`src/rtl/decoder_stream_arbiter_pkg.sv`:
```
// Shared types and helpers for the decoder stream arbiter and its round-robin picker.
`default_nettype none

package decoder_arbiter_pkg;

  typedef enum logic [0:0] {
    ARB_IDLE    = 1'b0,
    ARB_GRANTED = 1'b1
  } arb_state_t;

  // $clog2 that never returns 0, so a one-entry range still gets a 1-bit field
  function automatic int grant_width(input int n);
    return (n <= 1) ? 1 : $clog2(n);
  endfunction

endpackage

`default_nettype wire

```
`src/rtl/decoder_stream_arbiter_picker.sv`:
```
// Combinational round-robin picker: first requester strictly after last_grant, wrapping upward.
`default_nettype none

module rr_priority_picker
  import decoder_arbiter_pkg::*;
#(
  parameter int N = 4,
  parameter int W = grant_width(N)
) (
  input  logic [N-1:0] req,
  input  logic [W-1:0] last_grant,
  output logic         found,
  output logic [W-1:0] winner
);

  logic [W-1:0] idx;

  always_comb begin
    found  = 1'b0;
    winner = '0;
    idx    = '0;
    for (int k = 1; k <= N; k++) begin
      idx = W'((int'(last_grant) + k) % N);
      if (!found && req[idx]) begin
        found  = 1'b1;
        winner = idx;
      end
    end
  end

endmodule

`default_nettype wire

```
`src/rtl/decoder_stream_arbiter.sv`:
```
// Round-robin arbiter multiplexing N AXI-stream sources onto the Decoder input, tagging beats with dest.
`default_nettype none

module decoder_stream_arbiter
  import decoder_arbiter_pkg::*;
#(
  parameter int N_INPUTS     = 4,
  parameter int DATA_WIDTH   = 32,
  parameter int DEST_WIDTH   = 8,
  parameter int BURST_LENGTH = 0
) (
  input  logic                                 clock,
  input  logic                                 reset,
  input  logic [N_INPUTS-1:0][DATA_WIDTH-1:0]  data_in_data,
  input  logic [N_INPUTS-1:0]                  data_in_tlast,
  input  logic [N_INPUTS-1:0]                  data_in_valid,
  output logic [N_INPUTS-1:0]                  data_in_ready,
  output logic [DATA_WIDTH-1:0]                data_out_data,
  output logic [DEST_WIDTH-1:0]                data_out_dest,
  output logic                                 data_out_tlast,
  output logic                                 data_out_valid,
  input  logic                                 data_out_ready,
  input  logic [N_INPUTS-1:0]                  enable_mask,
  output logic [grant_width(N_INPUTS)-1:0]     grant_id,
  output logic                                 busy
);

  localparam int GW = grant_width(N_INPUTS);
  localparam int BW = grant_width(BURST_LENGTH + 1);
  localparam logic [BW-1:0] BURST_LAST = BW'((BURST_LENGTH > 0) ? BURST_LENGTH - 1 : 0);

  arb_state_t    state, state_next;
  logic [GW-1:0] last_grant, last_grant_next, grant_next, winner;
  logic [BW-1:0] beat_cnt, beat_next;
  logic          found, handshake, rel_now;

  rr_priority_picker #(
    .N (N_INPUTS),
    .W (GW)
  ) u_picker (
    .req        (data_in_valid & enable_mask),
    .last_grant (last_grant),
    .found      (found),
    .winner     (winner)
  );

  // Data path is a pure mux while granted; everything is forced low in IDLE
  always_comb begin
    data_out_valid = 1'b0;
    data_out_data  = '0;
    data_out_tlast = 1'b0;
    data_out_dest  = '0;
    data_in_ready  = '0;
    if (state == ARB_GRANTED) begin
      data_out_valid          = data_in_valid[grant_id];
      data_out_data           = data_in_data[grant_id];
      data_out_tlast          = data_in_tlast[grant_id];
      data_out_dest           = DEST_WIDTH'(grant_id);
      data_in_ready[grant_id] = data_out_ready;
    end
  end

  assign handshake = (state == ARB_GRANTED) && data_out_valid && data_out_ready;
  assign rel_now   = handshake &&
                     (data_out_tlast || ((BURST_LENGTH != 0) && (beat_cnt == BURST_LAST)));

  always_comb begin
    state_next      = state;
    grant_next      = grant_id;
    last_grant_next = last_grant;
    beat_next       = beat_cnt;
    case (state)
      ARB_IDLE: begin
        if (found) begin
          state_next = ARB_GRANTED;
          grant_next = winner;
          beat_next  = '0;
        end
      end
      ARB_GRANTED: begin
        if (rel_now) begin
          state_next      = ARB_IDLE;
          last_grant_next = grant_id;
          beat_next       = '0;
        end else if (handshake && (BURST_LENGTH != 0)) begin
          beat_next = beat_cnt + BW'(1);
        end
      end
      default: state_next = ARB_IDLE;
    endcase
  end

  // last_grant resets to the top index so input 0 is first in line
  always_ff @(posedge clock or negedge reset) begin
    if (!reset) begin
      state      <= ARB_IDLE;
      last_grant <= GW'(N_INPUTS - 1);
      grant_id   <= '0;
      beat_cnt   <= '0;
      busy       <= 1'b0;
    end else begin
      state      <= state_next;
      last_grant <= last_grant_next;
      grant_id   <= grant_next;
      beat_cnt   <= beat_next;
      busy       <= (state_next == ARB_GRANTED);
    end
  end

endmodule

`default_nettype wire

```
`config.mk`:
```
export PLATFORM = ihp-sg13g2
export DESIGN_NAME = decoder_stream_arbiter
export DESIGN_NICKNAME = d
export VERILOG_FILES = /design/src/rtl/decoder_stream_arbiter_pkg.sv /design/src/rtl/decoder_stream_arbiter_picker.sv /design/src/rtl/decoder_stream_arbiter.sv
export SDC_FILE = /design/constraint.sdc
export NUM_CORES = 1
export LEC_CHECK = 0
export ABC_AREA = 1
export ABC_CLOCK_PERIOD_IN_PS = 1280
export BUFFER_PORTS_ARGS = -buffer_cell sg13g2_buf_2
export CAP_MARGIN = 5
export CORE_ASPECT_RATIO = 1.25
export CORE_MARGIN = 18
export CORE_UTILIZATION = 35
export CTS_CLUSTER_SIZE = 8
export DETAILED_ROUTE_END_ITERATION = 10
export PLACE_DENSITY = 0.84
export SLEW_MARGIN = 20
export SYNTH_ARGS = -nofsm -noshare
export SYNTH_HDL_FRONTEND = slang
export SYNTH_SLANG_ARGS = --single-unit
export TNS_END_PERCENT = 5
```
`constraint.sdc`:
```
create_clock -name clock -period 1.28 [get_ports clock]
set_clock_uncertainty 0.15 [all_clocks]
set_input_delay 0.128 -clock clock [delete_from_list [all_inputs] [get_ports clock]]
set_output_delay 0.128 -clock clock [all_outputs]
set_load 0.005 [all_outputs]
```
`ihp-sg13g2_excerpts/config.mk`:
```
# From ihp-sg13g2/config.mk (excerpt)
# A value set with ?= is a default, which the design's own settings replace.
export DONT_USE_CELLS += \
sg13g2_lgcp_1 \
sg13g2_sighold \
sg13g2_slgcp_1 \
sg13g2_dfrbp_2
export CORE_MARGIN ?= 17.5
export PLACE_DENSITY ?= 0.65
export MIN_ROUTING_LAYER    ?= Metal2
export MAX_ROUTING_LAYER    ?= Metal5
```
`ihp-sg13g2_excerpts/tech.lef`:
```
# From ihp-sg13g2/lef/sg13g2_tech.lef (excerpt)
LAYER Metal2
  TYPE ROUTING ;
  DIRECTION VERTICAL ;
  PITCH 0.48 ;
  WIDTH 0.20 ;
END Metal2
LAYER Metal3
  TYPE ROUTING ;
  DIRECTION HORIZONTAL ;
  PITCH 0.42 ;
  WIDTH 0.20 ;
END Metal3
LAYER Metal4
  TYPE ROUTING ;
  DIRECTION VERTICAL ;
  PITCH 0.48 ;
  WIDTH 0.20 ;
END Metal4
LAYER Metal5
  TYPE ROUTING ;
  DIRECTION HORIZONTAL ;
  PITCH 0.42 ;
  WIDTH 0.20 ;
END Metal5
# From ihp-sg13g2/lef/sg13g2_stdcell.lef (excerpt)
SITE CoreSite
  CLASS CORE ;
  SIZE 0.48 BY 3.78 ;
END CoreSite
```
`ihp-sg13g2_excerpts/setRC.tcl`:
```
# From ihp-sg13g2/setRC.tcl (excerpt)
# kohm/um and pF/um, for estimates until the routed wires are extracted.
set_layer_rc -layer Metal2 -resistance 2.53519E-03 -capacitance 1.69121E-04
set_layer_rc -layer Metal3 -resistance 1.54329E-03 -capacitance 1.82832E-04
set_layer_rc -layer Metal4 -resistance 6.31424E-04 -capacitance 1.66454E-04
set_layer_rc -layer Metal5 -resistance 6.84051E-04 -capacitance 8.57431E-05
set_wire_rc -signal -resistance 2.07259E-03 -capacitance 1.73072E-04
set_wire_rc -clock -resistance 2.48603E-03 -capacitance 1.44812E-04
```
`ihp-sg13g2_excerpts/cells.lib`:
```
/* An excerpt, not the whole library; the values are those that the flow read. It holds, for a
   selection of cell families, the type with the most total area after synthesis of the first run.
   It also covers part of the worst setup path after layout of the first run. Some of that path's
   arcs have their delay table, with only the index points near the path's slews and loads.
   Everything else is left out. */
/* ihp-sg13g2/lib/sg13g2_stdcell_typ_1p20V_25C.lib */
library (sg13g2_stdcell_typ_1p20V_25C) {
  delay_model : table_lookup;
  capacitive_load_unit (1,pf);
  leakage_power_unit : "1pW";
  time_unit : "1ns";
  voltage_unit : "1V";
  input_threshold_pct_fall : 50;
  input_threshold_pct_rise : 50;
  nom_temperature : 25;
  nom_voltage : 1.2;
  output_threshold_pct_fall : 50;
  output_threshold_pct_rise : 50;
  slew_lower_threshold_pct_fall : 20;
  slew_lower_threshold_pct_rise : 20;
  slew_upper_threshold_pct_fall : 80;
  slew_upper_threshold_pct_rise : 80;
  operating_conditions (sg13g2_stdcell_typ_1p20V_25C) {
    process : 1;
    temperature : 25;
    voltage : 1.2;
  }
  lu_table_template (TIMING_DELAY_7x7ds1) {
    variable_1 : input_net_transition;
    variable_2 : total_output_net_capacitance;
  }
  cell (sg13g2_a21oi_1) {
    area : 9.072;
    pin (Y) {
      direction : "output";
      function : "!((A1*A2)+B1)";
      timing () {
        related_pin : "A2";
        timing_sense : negative_unate;
        timing_type : combinational;
        cell_rise (TIMING_DELAY_7x7ds1) {
          index_1 ("0.0186, 0.0966");
          index_2 ("0.001, 0.0234, 0.039");
          values ( \
            "0.0549455, 0.186451, 0.276798", \
            "0.0831245, 0.219637, 0.310125" \
          );
        }
      }
    }
    pin (A1) {
      direction : "input";
      capacitance : 0.00301392;
      rise_capacitance : 0.00298592;
      fall_capacitance : 0.00304192;
    }
    pin (A2) {
      direction : "input";
      capacitance : 0.00304949;
      rise_capacitance : 0.00309582;
      fall_capacitance : 0.00300316;
    }
    pin (B1) {
      direction : "input";
      capacitance : 0.00287829;
      rise_capacitance : 0.0029488;
      fall_capacitance : 0.00280779;
    }
  }
  cell (sg13g2_a22oi_1) {
    area : 10.8486;
    cell_leakage_power : 138.865;
    pin (Y) {
      direction : "output";
      function : "!((A1*A2)+(B1*B2))";
    }
    pin (A1) {
      direction : "input";
      capacitance : 0.00310361;
      rise_capacitance : 0.00308057;
      fall_capacitance : 0.00312665;
    }
    pin (A2) {
      direction : "input";
      capacitance : 0.00309569;
      rise_capacitance : 0.00314706;
      fall_capacitance : 0.00304433;
    }
    pin (B1) {
      direction : "input";
      capacitance : 0.00303787;
      rise_capacitance : 0.00317505;
      fall_capacitance : 0.0029007;
    }
    pin (B2) {
      direction : "input";
      capacitance : 0.00301539;
      rise_capacitance : 0.00307879;
      fall_capacitance : 0.002952;
    }
  }
  cell (sg13g2_buf_8) {
    area : 23.5872;
    pin (X) {
      direction : "output";
      function : "A";
      timing () {
        related_pin : "A";
        timing_sense : positive_unate;
        timing_type : combinational;
        cell_rise (TIMING_DELAY_7x7ds1) {
          index_1 ("0.0186, 0.0966");
          index_2 ("0.001, 0.1872");
          values ( \
            "0.0558704, 0.128711", \
            "0.0936785, 0.167695" \
          );
        }
      }
    }
    pin (A) {
      direction : "input";
      capacitance : 0.00856578;
      rise_capacitance : 0.00870885;
      fall_capacitance : 0.00842272;
    }
  }
  cell (sg13g2_dfrbpq_1) {
    area : 48.9888;
    cell_leakage_power : 510.516;
    pin (Q) {
      direction : "output";
      function : "IQ";
    }
    pin (CLK) {
      direction : "input";
      capacitance : 0.00276968;
      rise_capacitance : 0.00296935;
      fall_capacitance : 0.00253673;
    }
    pin (D) {
      direction : "input";
      capacitance : 0.00141962;
      rise_capacitance : 0.00140953;
      fall_capacitance : 0.00142972;
    }
    pin (RESET_B) {
      direction : "input";
      capacitance : 0.00508666;
      rise_capacitance : 0.00509659;
      fall_capacitance : 0.00507838;
    }
    ff (IQ,IQN) {
      clear : "RESET_B'";
      clocked_on : "CLK";
      next_state : "D";
    }
  }
  cell (sg13g2_dfrbpq_2) {
    area : 50.8032;
    pin (Q) {
      direction : "output";
      function : "IQ";
      timing () {
        related_pin : "CLK";
        timing_sense : non_unate;
        timing_type : rising_edge;
        cell_rise (TIMING_DELAY_7x7ds1) {
          index_1 ("0.0186, 0.0966");
          index_2 ("0.001, 0.0468");
          values ( \
            "0.167479, 0.239245", \
            "0.205028, 0.276785" \
          );
        }
      }
    }
    pin (CLK) {
      direction : "input";
      capacitance : 0.00277906;
      rise_capacitance : 0.00297907;
      fall_capacitance : 0.00254571;
    }
    pin (D) {
      direction : "input";
      capacitance : 0.00142328;
      rise_capacitance : 0.00141333;
      fall_capacitance : 0.00143324;
    }
    pin (RESET_B) {
      direction : "input";
      capacitance : 0.00513072;
      rise_capacitance : 0.00514108;
      fall_capacitance : 0.00512209;
    }
    ff (IQ,IQN) {
      clear : "RESET_B'";
      clocked_on : "CLK";
      next_state : "D";
    }
  }
  cell (sg13g2_inv_4) {
    area : 10.8864;
    pin (Y) {
      direction : "output";
      function : "!(A)";
      timing () {
        related_pin : "A";
        timing_sense : negative_unate;
        timing_type : combinational;
        cell_rise (TIMING_DELAY_7x7ds1) {
          index_1 ("0.0186, 0.0966");
          index_2 ("0.001, 0.0936");
          values ( \
            "0.01671, 0.0844096", \
            "0.031066, 0.126824" \
          );
        }
      }
    }
    pin (A) {
      direction : "input";
      capacitance : 0.0112211;
      rise_capacitance : 0.0114223;
      fall_capacitance : 0.0110198;
    }
  }
  cell (sg13g2_nand2_1) {
    area : 7.2576;
    cell_leakage_power : 81.2456;
    pin (Y) {
      direction : "output";
      function : "!(A*B)";
    }
    pin (A) {
      direction : "input";
      capacitance : 0.00288593;
      rise_capacitance : 0.00292764;
      fall_capacitance : 0.00284422;
    }
    pin (B) {
      direction : "input";
      capacitance : 0.00297812;
      rise_capacitance : 0.00309603;
      fall_capacitance : 0.0028602;
    }
  }
  cell (sg13g2_nand2_2) {
    area : 10.8864;
    pin (Y) {
      direction : "output";
      function : "!(A*B)";
      timing () {
        related_pin : "A";
        timing_sense : negative_unate;
        timing_type : combinational;
        cell_fall (TIMING_DELAY_7x7ds1) {
          index_1 ("0.0186, 0.0966");
          index_2 ("0.001, 0.0468");
          values ( \
            "0.027759, 0.128487", \
            "0.0486642, 0.169885" \
          );
        }
      }
    }
    pin (A) {
      direction : "input";
      capacitance : 0.00559162;
      rise_capacitance : 0.00568422;
      fall_capacitance : 0.00549903;
    }
    pin (B) {
      direction : "input";
      capacitance : 0.00571313;
      rise_capacitance : 0.00595231;
      fall_capacitance : 0.00547395;
    }
  }
}
```
======== After elaboration in Yosys (flattened, before gate mapping) ========
Index checks and enable logic that the tools add are counted.
word-level totals
  output and inout port bits .............. 49
  input port bits ......................... 143
  register bits ........................... 5
cells by class
  $lt $le $gt $ge ......................... 6
  muxes and demuxes ....................... 32
  reduce and logical (&&, ||, !) cells .... 12
  bitwise gates (word level) .............. 3
  add/sub/neg operators ................... 4
operators by type and width
  cell                                                                                  count
  32-bit binary-select mux with 2-bit select                                            1
  32-bit 2-to-1 mux                                                                     2
  2-bit by 3-bit less-than comparator with 1-bit output (second input constant)         5
  1-bit 2-to-1 mux                                                                      15
  1-bit binary-select mux with 2-bit select                                             6
  2-bit 2-to-1 mux                                                                      5
  4-bit bitwise AND                                                                     2
  1-bit logical AND                                                                     7
  2-bit by 1-bit adder with 2-bit output (second input constant)                        2
  2-bit adder (second input constant)                                                   2
  4-bit 2-to-1 mux                                                                      1
  2-bit AND reduction                                                                   2
  1-bit logical NOT                                                                     3
  1-bit demux with 2-bit select                                                         1
  2-bit by 1-bit greater-or-equal comparator with 1-bit output (second input constant)  1
  1-bit case mux with 2 select lines                                                    1
  1-bit NOT                                                                             1

======== Longest topological paths before layout ========
Gate-level depths: netlist of the first run.
  word-level depth ........................ 15
  depth in mapped cells ................... 11
  mapped depth without buffers ............ 10

======== Cells and area by module ========
From an unflattened synthesis of the first run, not the netlist that was laid out.
unflattened totals
  cell total of the unflattened synthesis .. 229
  area total of the unflattened synthesis .. 2,339.9 µm²
by module, submodules not included
  module                  area an instance (µm²)  cells an instance  times used
  decoder_stream_arbiter  1,870.0                 181                1
  rr_priority_picker      469.9                   48                 1

======== Worst setup path after synthesis of the first run ========
No wires, ideal clock.
  path kind ............................... reg2reg
  start ................................... reg grant_id[1]
  end ..................................... reg last_grant[0]
  arrival ................................. 0.787 ns
  cell stages (with the launch flop) ...... 9
  buffers on the path ..................... 0
  clock period less this slack ............ 1.065 ns
  setup slack ............................. 0.215 ns
  cells stage by stage .................... dfrbpq_1 > inv_1 > nor2_2 > nand2_1 > o21ai_1 > nor3_1 > nor2b_1 > nand2_2 > o21ai_1
on the way
  longest elaborated chain between the ends .. 7
  elaborated cells on any way between the ends .. 10
  classes of those cells .................. mux (6); reduce/logical (4)
ends and longest elaborated chain
  item                                       RTL line                       source
  start, declared                            decoder_stream_arbiter.sv:24   output logic [grant_width(N_INPUTS)-1:0] grant_id,
  start signal, assigned                     decoder_stream_arbiter.sv:104  grant_id <= grant_next;
  1-bit binary-select mux with 2-bit select  decoder_stream_arbiter.sv:55   data_out_valid = data_in_valid[grant_id];
  1-bit 2-to-1 mux (implied by the code)     decoder_stream_arbiter.sv:55
  1-bit 2-to-1 mux                           decoder_stream_arbiter.sv:54   if (state == ARB_GRANTED) begin
  1-bit logical AND (2 in a row)             decoder_stream_arbiter.sv:63   assign handshake = (state == ARB_GRANTED) && data_out_valid && data_out_ready;
  1-bit logical AND (*)                      decoder_stream_arbiter.sv:64   assign rel_now = handshake &&
  2-bit AND reduction (no source line) (*)   -
  end signal, assigned                       decoder_stream_arbiter.sv:97   last_grant <= GW'(N_INPUTS - 1);
  end signal, assigned                       decoder_stream_arbiter.sv:103  last_grant <= last_grant_next;
  end, declared                              decoder_stream_arbiter.sv:33   logic [GW-1:0] last_grant, last_grant_next, grant_next, winner;
Every way passes the cells marked *; elsewhere a longest branch is shown, timed or not. The select of a mux whose other input is x is not followed.
A chain may end at the register's enable or synchronous reset.

======== Worst setup path in the final report of the first run ========
  start ................................... reg grant_id[0]
  end ..................................... out data_out_data[9]
on the way
  longest elaborated chain between the ends .. 3
ends and longest elaborated chain
  item                                        RTL line                      source
  32-bit binary-select mux with 2-bit select  decoder_stream_arbiter.sv:56  data_out_data = data_in_data[grant_id];
  32-bit 2-to-1 mux (implied by the code)     decoder_stream_arbiter.sv:56
  32-bit 2-to-1 mux                           decoder_stream_arbiter.sv:54
  end, declared                               decoder_stream_arbiter.sv:18  output logic [DATA_WIDTH-1:0] data_out_data,
No other way between the ends. The select of a mux whose other input is x is not followed.

======== Cells and area after synthesis of the first run, for the excerpt's cell types ========
cells by type
  library cell                   count  total area (µm²)
  a22oi_1                        66     716.0
  nand2_1                        47     341.1
  a21oi_1                        34     308.4
  dfrbpq_1                       5      244.9
  buf_8                          2      47.2
  nand2_2                        3      32.7
  types not in the excerpt (14)  67     537.1
  total                          224    2,227.4

======== Cell delays on the worst setup path of the routed design of the first run ========
With extracted wires. A load is pins plus wire; the timer also models wire resistance, so a delay can differ from the table's value at that load.
launch
  path kind ............................... reg2out
  clock arrival at the launching flip-flop .. 0.1576 ns
arcs
  library cell  timing arc  edge in and out  wire delay to the input (ns)  input transition (ns)  fanout  output load (pF)  cell delay (ns)
  dfrbpq_2      CLK->Q      rise->rise       0.0000                        0.0312                 6       0.0353            0.2272
  nand2_2       A->Y        rise->fall       0.0003                        0.0820                 3       0.0194            0.0919
  inv_4         A->Y        fall->rise       0.0002                        0.0763                 4       0.0219            0.0472
  buf_8         A->X        rise->rise       0.0002                        0.0382                 7       0.0350            0.0786
  buf_2         A->X        rise->rise       0.0003                        0.0306                 3       0.0142            0.0820
  a22oi_1       A2->Y       rise->fall       0.0001                        0.0396                 1       0.0081            0.0870
  a21oi_1       A2->Y       fall->rise       0.0001                        0.0734                 1       0.0053            0.1008
  buf_2         A->X        rise->rise       0.0000                        0.0761                 1       0.0100            0.0975
at the end point
  arrival ................................. 0.9712 ns
  required time ........................... 1.0020 ns
  setup slack ............................. 0.0308 ns

==> summary.txt, run 1 <==
Buffers on Ports - 185
clock root cell - buf_4
RSZ-0062 raised after global routing - true
crit end category - primary output
final hold viol count - 0
CTS buffer count - 3
Well Taps - 0
post-synthesis compound-gate area fraction - 48.3%
Ports - 192
routed vias - 2474
Sw Share - 45.7%
Yosys warnings - 1
Simple-Gate Fraction of Synth Area - 27.0%
vias in the first global route - 2285
final net count - 572
Slew HR - 92.0%
overall routing resource usage - 11.0%
Hold Worst Slack - 0.0370 ns
# clock sinks - 5
Overflow after GRT - 0
commonest cells after routing, fill and taps aside - buf_2 (193), a22oi_1 (66), nand2_1 (45), a21oi_1 (34), buf_8 (11)
proportion of synthesized area in mux cells - 0%
max-fanout violation count - 0
die area - 13400 sq um
Clock Latency Late Sink - 0.16 ns
Max Clk Rate - 0.801 GHz
mapped cell area - 2230 sq um
ANT nets after route - 0
Internal - 1.88 mW
Min Clock Period, post-route - 1.25 ns
Tightest Pin Transition - 0.199 ns
First-pass DRT Iterations - 5
GP Congestion - 0.572
global-route wire length before repair - 16.3 mm
via/cell ratio - 5.78
run status - completed
H-tree lvl count - 1
FILL cells - 348
Avg Cell Area, Syn - 9.95 sq um
detailed-route DRC error count - 0
fin area - 4320 sq um
DP HPWL - 10.4 mm
clock slew at reported path FFs - 0.03 ns
crit start category - flip-flop
register area share after synthesis - 11.0%
critical path class - flip-flop to primary output
Req. time, crit path - 1.00 ns
Seq. cell area - 250 sq um
CP arrival - 0.97 ns
Cell Pwr Density - 798 nW/um^2
TritonCTS clock tree - done
clock share of power - 3.8%
largest family of logic cells by synthesized area - compound AO/OA/AOI/OAI gates
area growth from synthesis to layout - 93.9%
Yosys chip area - 2230 sq um
share of layout cells above drive strength 1 - 53.3%
synthesized flop and latch total - 5
Final setup violation count - 0
commonest non-fill, non-tap cell in the layout - buf_2
Clock Tree Buf Depth - 2
Die W - 107 microns
Multi-input gate area - 1710 sq um
Tcrit/Tclk final - 97.6%
max-slew violations - 0
number of diodes - 0
dpl cell area - 4060 sq um
Cells after Synth - 224
drt total wl - 11.9 mm
Comb power frac - 84.2%
Die Ht - 125 microns
Core ar. - 6180 sq um
Initial Util - 36.1%
initial antenna violation count - 0
sequential share of power - 11.9%
post-synthesis xor/xnor area fraction - 0.652%
Hold Path Class - input pin to asynchronous set/reset pin
largest net degree at the start of global routing - 9
row cnt - 23
CP Max Fanout - 7
Psw - 1.58 mW
DRT iter0 DRCs - 163
maximum VDD drop - 13.9 mV
WL/cell - 27.7 microns
MaxCap Viol Count - 0
Netlist cell types - 20
Leak - 150 nW
## power by group through the flow
| stage | clock network (mW) | logic, mW | registers (mW) |
|---|---|---|---|
| 3_3_place_gp | 0 | 2.52 | 0.390 |
| 4_1_cts | 0.134 | 2.63 | 0.403 |
| 5_1_grt | 0.143 | 3.14 | 0.423 |
| 6_report | 0.132 | 2.91 | 0.412 |
| 3_5_place_dp | 0 | 2.57 | 0.393 |
| 2_1_floorplan | 0 | 1.33 | 0.354 |
## path summary, 6_finish.rpt
| kind | start | to | slack, ns | cells after the start |
|---|---|---|---|---|
| max | grant_id[0] | data_out_data[9] | 0.03 | 7 |
| min | reset | last_grant[0] | 0.04 | 1 |
| min reg2reg | last_grant[1] | last_grant[1] | 0.22 | 2 |
| max in group asynchronous | reset | state | 0.92 | 1 |
| max reg2reg | last_grant[0] | grant_id[1] | 0.10 | 7 |
| min in group clock | data_out_ready | last_grant[0] | 0.09 | 4 |
## flip-flops by register name, indices dropped and copies added (netlist names)
register and cells:
grant_id 2, last_grant 2, state 1
## cell type report
cell class / instances / share of cell area (%)
Timing Repair Buffer: 218 / 50.2
Multi-Input combinational cell: 182 / 39.5
Sequential cell: 5 / 5.79
Inverter: 13 / 2.35
Clock buffer: 3 / 1.01
Tie cell: 6 / 1.01
Clock inverter: 1 / 0.126
## synth_stat cells
master    instances  share of area (%)
a22oi_1          66                 32
nand2_1          47                 15
a21oi_1          34                 14
buf_1            21                6.8
inv_1            11                2.7
nor2_1            8                2.6
nand3_1           7                2.9
dfrbpq_1          5                 11
nor2b_1           4                1.6
nor3_1            4                1.6
o21ai_1           4                1.6
nand2_2           3                1.5
buf_8             2                2.1
nor2_2            2               0.98
a21oi_2           1               0.65
inv_2             1               0.33
inv_8             1               0.81
nor4_1            1               0.49
tielo             1               0.33
xnor2_1           1               0.65
## worst max-delay path: stages (launching register included)
cell and delay (ns):
dfrbpq_2 0.23, nand2_2 0.09, inv_4 0.05, buf_8 0.08, buf_2 0.08, a22oi_1 0.09, a21oi_1 0.10, buf_2 0.10
## through the flow
stage | power, mW | std cells | setup TNS, ns | setup slack [ns] | util, %
after floorplan | 1.69 | 229 | 0 | 0.215 | -
after global placement | 2.91 | 421 | 0 | 0.0520 | 65.7
after detailed placement | 2.96 | 421 | 0 | 0.0231 | 65.7
after CTS | 3.17 | 425 | -0.0447 | -0.0128 | 67.5
after global routing | 3.71 | 428 | -0.353 | -0.0464 | 70.0
final | 3.45 | 428 | 0 | 0.0308 | 70.0
## layer usage
| layer | share of wire [%] | wire length, microns | up-vias | track usage [%] |
|---|---|---|---|---|
| Metal5 | 0.28 | 33 | - | 0 |
| Metal4 | 5.8 | 694 | 4 | 0.347 |
| Metal3 | 45 | 5380 | 102 | 16.6 |
| Metal2 | 49 | 5760 | 1139 | 28.1 |
| Metal1 | - | - | 1229 | - |
## what timing repair did
action                                 4_1_cts  5_1_grt
pin swaps                                    1       24
endpoints found under the hold margin        0        0
setup endpoints to repair                   32       34
resized for setup                           17       20
hold buffers                                 0        0
setup buffers                                0        3
## cell families (layout without fill, tap and decap cells)
family	Yosys count	after routing
compound gates	105	105
other cells	1	6
simple gates	76	76
flops	5	5
buf+inv	36	235
xor+xnor	1	1
(Power assumes the default switching activity.)
==> run 2: changes to the inputs <==
- CORE_UTILIZATION: 35 -> 36
- SYNTH_HIERARCHICAL: not set -> 1
==> run 2 against run 1 <==
  * Sequential power decreased by 11%
  * Maximum frequency decreased by 0.53%
  * Largest cell class unchanged
  * Die area is 1.5% higher
  * Total power increased by 2.8%
==> summary.txt, run 2 <==
drt total wl - 11.7 mm (was 11.9 mm)
Yosys chip area - 2340 sq um (was 2230 sq um)
post-synth top area cell - a22oi_1 (unchanged)
top-count cell post-synth - a22oi_1 (unchanged)
Tightest Pin Transition - 0.179 ns (was 0.199 ns)
Initial Util - 37.7% (was 36.1%)
Internal - 1.94 mW (was 1.88 mW)
FILL cells - 321 (was 348)
Leak - 147 nW (was 150 nW)
DRT iter0 DRCs - 205 (was 163)
Sw Share - 45.3% (was 45.7%)
R2R Path Start - last_grant[0] (unchanged)
Min Clock Period, post-route - 1.26 ns (was 1.25 ns)
Netlist cell types - 25 (was 20)
Well Taps - 0 (unchanged)
crit start category - flip-flop (unchanged)
final design utilization - 72.7% (was 70.0%)
Die Ht - 126 microns (was 125 microns)
# clock sinks - 5 (unchanged)
Avg Cell Area, Syn - 10.2 sq um (was 9.95 sq um)
Post-synth top cells - a22oi_1 (66), a21oi_1 (36), nand2_1 (33) (was a22oi_1 (66), nand2_1 (47), a21oi_1 (34))
R2R depth - 11 (was 7)
clock root cell - buf_4 (unchanged)
Yosys top cell area share - 30.6% (was 32.1%)
share of layout cells above drive strength 1 - 54.3% (was 53.3%)
biggest regs - grant_id (2), last_grant (2), state (1) (unchanged)
number of diodes - 0 (unchanged)
area growth from synthesis to layout - 93.0% (was 93.9%)
Clock Latency Late Sink - 0.16 ns (about the same)
fin area - 4520 sq um (was 4320 sq um)
CTS buffer count - 3 (unchanged)
Yosys warnings - 4 (was 1)
Max Clk Rate - 0.796 GHz (was 0.801 GHz)
TritonCTS clock tree - done (unchanged)
Slew HR - 92.9% (was 92.0%)
row cnt - 23 (unchanged)
Ports - 192 (unchanged)
Cells after Synth - 229 (was 224)
critical path class - flip-flop to primary output (unchanged)
Final setup violation count - 0 (unchanged)
Die W - 108 microns (was 107 microns)
register area share after synthesis - 10.5% (was 11.0%)
Core ar. - 6220 sq um (was 6180 sq um)
run status - completed (unchanged)
vias in the first global route - 2351 (was 2285)
dpl cell area - 4120 sq um (was 4060 sq um)
initial antenna violation count - 0 (unchanged)
Clock Tree Buf Depth - 2 (unchanged)
H-tree lvl count - 1 (unchanged)
Req. time, crit path - 1.00 ns (about the same)
synthesized flop and latch total - 5 (unchanged)
RSZ-0062 raised after global routing - true (unchanged)
Setup WS post-layout - 0.0241 ns (was 0.0308 ns)
clock slew at reported path FFs - 0.03 ns (about the same)
max-slew violations - 0 (unchanged)
worst flop-to-flop path endpoint - grant_id[0] (was grant_id[1])
clock share of power - 3.7% (was 3.8%)
WL/cell - 26.4 microns (was 27.7 microns)
Tcrit/Tclk final - 98.1% (was 97.6%)
largest net degree at the start of global routing - 9 (unchanged)
via/cell ratio - 5.57 (was 5.78)
global-route wire length before repair - 16.3 mm (about the same)
CP Max Fanout - 8 (was 7)
commonest non-fill, non-tap cell in the layout - buf_2 (unchanged)
Overflow after GRT - 0 (unchanged)
CP arrival - 0.98 ns (was 0.97 ns)
mapped cell area - 2340 sq um (was 2230 sq um)
First-pass DRT Iterations - 4 (was 5)
commonest cells after routing, fill and taps aside - buf_2 (192), a22oi_1 (66), a21oi_1 (34), nand2_1 (32), buf_1 (19) (was buf_2 (193), a22oi_1 (66), nand2_1 (45), a21oi_1 (34), buf_8 (11))
ANT nets after route - 0 (unchanged)
Hold Worst Slack - 0.0265 ns (was 0.0370 ns)
MaxCap Viol Count - 0 (unchanged)
sequential share of power - 10.3% (was 11.9%)
Setup WS pre-CTS - 0.00684 ns (was 0.0231 ns)
overall routing resource usage - 10.7% (was 11.0%)
final hold viol count - 0 (unchanged)
crit end category - primary output (unchanged)
routed vias - 2475 (was 2474)
Comb power frac - 86.0% (was 84.2%)
Buffers on Ports - 185 (unchanged)
die area - 13600 sq um (was 13400 sq um)
GP Congestion - 0.626 (was 0.572)
Hold Path Class - input pin to asynchronous set/reset pin (unchanged)
DP HPWL - 10.2 mm (was 10.4 mm)
top post-synthesis cells by area - a22oi_1 (31%), a21oi_1 (14%), dfrbpq_1 (10%) (was a22oi_1 (32%), nand2_1 (15%), a21oi_1 (14%))
flop-to-flop setup slack - 0.09 ns (was 0.10 ns)
max-fanout violation count - 0 (unchanged)
maximum VDD drop - 16.5 mV (was 13.9 mV)
detailed-route DRC error count - 0 (unchanged)
Cell Pwr Density - 785 nW/um^2 (was 798 nW/um^2)
TNS Setup - 0 ns (unchanged)
Primary FF master, synth - dfrbpq_1 (unchanged)
Psw - 1.61 mW (was 1.58 mW)
final net count - 588 (was 572)
## run 2: cell types whose count changed after synthesis, moves of 4 or more
cell / previous run / this run
nand2_1: 47 / 33
buf_1: 21 / 15
buf_2: 0 / 6
inv_1: 11 / 16
nand2_2: 3 / 8
nor2_2: 2 / 7
o21ai_1: 4 / 0
## run 2: per-stage QoR
step | total power [mW] | std cells
floorplan | 1.72 | 234
global placement | 2.88 | 425
detailed placement | 2.93 | 425
CTS | 3.26 | 435
global route | 3.81 | 444
finish | 3.55 | 444
## run 2: logic make-up (layout without fill, tap and decap cells)
family | after synthesis | count (layout) | share of synthesized area [%]
AO/OA/AOI/OAI | 103 | 103 | 45.2
buffers and inverters | 43 | 253 | 15.7
flip-flops | 5 | 5 | 10.5
other | 1 | 6 | 0.310
XOR/XNOR | 2 | 2 | 1.24
AND/OR/NAND/NOR | 75 | 75 | 27.1
## run 2: per-layer routing
metal | up-vias | routed length, microns | global-route usage [%]
Metal1 | 1259 | - | -
Metal2 | 1124 | 6150 | 27.7
Metal3 | 92 | 5250 | 16.8
Metal4 | 0 | 316 | 0
Metal5 | - | 0 | 0
## run 2: what timing repair did
item / CTS / global route
pin swaps: 2 / 26
hold buffers: 0 / 0
gates resized for setup: 17 / 24
setup buffers: 6 / 9
setup endpoints to repair: 33 / 37
hold endpoints to repair: 0 / 0
## run 2: power groups by stage
| stage | Combinational [mW] | Clock (mW) | Sequential, mW |
|---|---|---|---|
| after floorplan | 1.40 | 0 | 0.325 |
| final | 3.05 | 0.131 | 0.366 |
| after detailed placement | 2.58 | 0 | 0.357 |
| after CTS | 2.76 | 0.133 | 0.361 |
| after global placement | 2.53 | 0 | 0.351 |
| after global routing | 3.29 | 0.147 | 0.371 |
## run 2: worst max-delay path by stage
stage | startpoint | to | slack (ns) | depth (start not counted)
after global routing | grant_id[0] | data_out_data[5] | -0.04 | 6
after detailed placement | grant_id[0] | data_out_data[24] | 0.007 | 6
after floorplan | last_grant[0] | grant_id[0] | 0.20 | 12
final | grant_id[0] | data_out_data[4] | 0.02 | 6
after CTS | grant_id[0] | data_out_data[11] | 0.002 | 6
after global placement | grant_id[0] | data_out_data[24] | 0.04 | 6
## run 2: cell type report
| cell class | count | area, sq um | share of cell area [%] |
|---|---|---|---|
| multi-input combinational | 180 | 1740 | 38.5 |
| timing repair buffer | 230 | 2310 | 51.1 |
| inverter | 19 | 131 | 2.89 |
| clock buffer | 3 | 43.5 | 0.963 |
| clock inverter | 1 | 5.44 | 0.120 |
| tie | 6 | 43.5 | 0.963 |
| sequential | 5 | 249 | 5.50 |
## run 2: critical path, cell delays in order, from the launching register on
cell and delay (ns):
dfrbpq_2 0.24, nand2_1 0.13, inv_4 0.07, buf_4 0.12, a22oi_1 0.06, a21oi_1 0.10, buf_2 0.10
==> run 3: changes to the inputs <==
- CORE_ASPECT_RATIO: 1.25 -> not set
- CTS_CLUSTER_SIZE: 8 -> 7
==> run 3 against run 2 <==
  * Global-route usage up 0.19 points
  * Largest power group unchanged
  * First-iteration DRC count is 24% lower
  * Die area is 0.26% lower
  * Final cell count grew 0.23%
  * The run now ends with setup timing unresolved
  * Non-clock buffer count up 1
==> summary.txt, run 3 (synthesized netlist as in run 2, its figures left out) <==
run status - complete, but fails checks (was completed)
failing checks - setup timing
detailed-route DRC error count - 0 (unchanged)
R2R Path Start - grant_id[0] (was last_grant[0])
H-tree lvl count - 1 (unchanged)
CP Cell Sequence - buf_1 > nor2_2 > buf_8 > buf_2 > a22oi_1 > a21oi_1 > buf_2 (was nand2_1 > inv_4 > buf_4 > a22oi_1 > a21oi_1 > buf_2)
number of diodes - 0 (unchanged)
commonest cells after routing, fill and taps aside - buf_2 (196), a22oi_1 (66), a21oi_1 (34), nand2_1 (31), buf_1 (23) (was buf_2 (192), a22oi_1 (66), a21oi_1 (34), nand2_1 (32), buf_1 (19))
Clock Tree Buf Depth - 2 (unchanged)
initial antenna violation count - 0 (unchanged)
Die W - 117 microns (was 108 microns)
cell family with most CP delay - buffers and inverters (unchanged)
max-slew violations - 0 (unchanged)
Req. time, crit path - 1.00 ns (about the same)
maximum VDD drop - 15.7 mV (was 16.5 mV)
Initial Util - 36.8% (was 37.7%)
critical path class - flip-flop to primary output (unchanged)
RSZ-0062 raised after global routing - true (unchanged)
CP arrival - 1.03 ns (was 0.98 ns)
Well Taps - 0 (unchanged)
largest net degree at the start of global routing - 9 (unchanged)
WL/cell - 26.6 microns (was 26.4 microns)
flop-to-flop setup slack - 0.08 ns (was 0.09 ns)
clock root cell - buf_4 (unchanged)
Clock Latency Late Sink - 0.16 ns (about the same)
First-pass DRT Iterations - 4 (unchanged)
Tightest Pin Transition - 0.159 ns (was 0.179 ns)
worst flop-to-flop path endpoint - last_grant[1] (was grant_id[0])
final net count - 589 (was 588)
vias in the first global route - 2359 (was 2351)
Cell Pwr Density - 769 nW/um^2 (was 785 nW/um^2)
CP max stage cell - dfrbpq_2 (unchanged)
global-route wire length before repair - 16.6 mm (was 16.3 mm)
Leak - 156 nW (was 147 nW)
final design utilization - 69.2% (was 72.7%)
Overflow after GRT - 0 (unchanged)
Tcrit/Tclk final - 102% (was 98.1%)
crit end category - primary output (unchanged)
ANT nets after route - 0 (unchanged)
R2R depth - 9 (was 11)
overall routing resource usage - 10.9% (was 10.7%)
via/cell ratio - 5.59 (was 5.57)
Buffers on Ports - 185 (unchanged)
commonest non-fill, non-tap cell in the layout - buf_2 (unchanged)
Max Clk Rate - 0.763 GHz (was 0.796 GHz)
final hold viol count - 0 (unchanged)
Ports - 192 (unchanged)
share of layout cells above drive strength 1 - 53.9% (was 54.3%)
buffers and inverters on the worst path - 4 (was 3)
crit start category - flip-flop (unchanged)
clock slew at reported path FFs - 0.03 ns (about the same)
Slew HR - 93.7% (was 92.9%)
Min Clock Period, post-route - 1.31 ns (was 1.26 ns)
CP Launch Point - grant_id[0] (unchanged)
Die Ht - 117 microns (was 126 microns)
drt total wl - 11.8 mm (was 11.7 mm)
Final setup violation count - 18 (was 0)
Setup WS pre-CTS - -0.0187 ns (was 0.00684 ns)
TritonCTS clock tree - done (unchanged)
die area - 13600 sq um (about the same)
DP HPWL - 10.2 mm (about the same)
max-fanout violation count - 0 (unchanged)
Critical Path Most Common Cell - buf_2
MaxCap Viol Count - 0 (unchanged)
CP Max Fanout - 6 (was 8)
Hold Path Class - input pin to asynchronous set/reset pin (unchanged)
Core ar. - 6360 sq um (was 6220 sq um)
GP Congestion - 0.607 (was 0.626)
area growth from synthesis to layout - 87.9% (was 93.0%)
crit-path max cell delay - 0.22 ns (was 0.24 ns)
Hold Worst Slack - 0.0331 ns (was 0.0265 ns)
row cnt - 21 (was 23)
DRT iter0 DRCs - 156 (was 205)
CTS buffer count - 3 (unchanged)
# clock sinks - 5 (unchanged)
biggest regs - grant_id (2), last_grant (2), state (1) (unchanged)
routed vias - 2489 (was 2475)
critical path depth - 7 (was 6)
Setup WS post-layout - -0.0306 ns (was 0.0241 ns)
CP endpoint - data_out_tlast (was data_out_data[4])
run 3: cell types whose count changed in the layout (fill, tap and decap cells not counted), moves of 2 or more:
cell,previous run,this run
nor2_1,10,8
nor2_2,7,9
buf_2,192,196
buf_8,17,7
buf_4,5,8
buf_1,19,23
run 3: stage by stage:
| stage | setup TNS, ns | cell area, sq um | total power, mW | cells |
|---|---|---|---|---|
| final | -0.282 | 4400 | 3.38 | 445 |
| after global routing | -2.14 | 4400 | 3.66 | 445 |
| after CTS | -0.0247 | 4290 | 3.23 | 438 |
| after detailed placement | -0.0187 | 4140 | 2.96 | 429 |
| after global placement | 0 | 4140 | 2.91 | 429 |
| after floorplan | 0 | 2380 | 1.72 | 234 |
run 3: repair_timing:
item | in CTS | in global routing
pin swaps | 4 | 23
hold buffers | 0 | 0
endpoints found under the setup margin | 32 | 37
setup buffers | 5 | 7
gates resized for setup | 20 | 12
run 3: per-layer routing:
layer / wire length, microns / GRT usage, %
Metal5: 0 / 0
Metal4: 597 / 0
Metal3: 4930 / 16.0
Metal2: 6320 / 29.5
run 3: worst min path at each step:
stage | start | to | slack (ns) | cells after the start
finish | reset | grant_id[1] | 0.03 | 1
floorplan | reset | grant_id[0] | 0.08 | 0
CTS | reset | grant_id[1] | 0.03 | 1
detailed placement | last_grant[0] | last_grant[0] | 0.13 | 2
global route | reset | grant_id[1] | 0.03 | 1
global placement | last_grant[1] | last_grant[1] | 0.13 | 2
run 3: layout make-up:
cell class	count	area (sq um)
repair buffers	231	2180
fillers	365	1960
multi-input cells	180	1750
flip-flops and latches	5	249
inverters	19	129
clock buffers	3	43.5
tie cells	6	43.5
clock inverters	1	5.44
run 3: power breakdown:
group          internal, mW  total [mW]  switching (mW)
clock network        0.0876       0.131          0.0430
logic                  1.40        2.89            1.49
registers             0.305       0.360          0.0547
total                  1.79        3.38            1.59
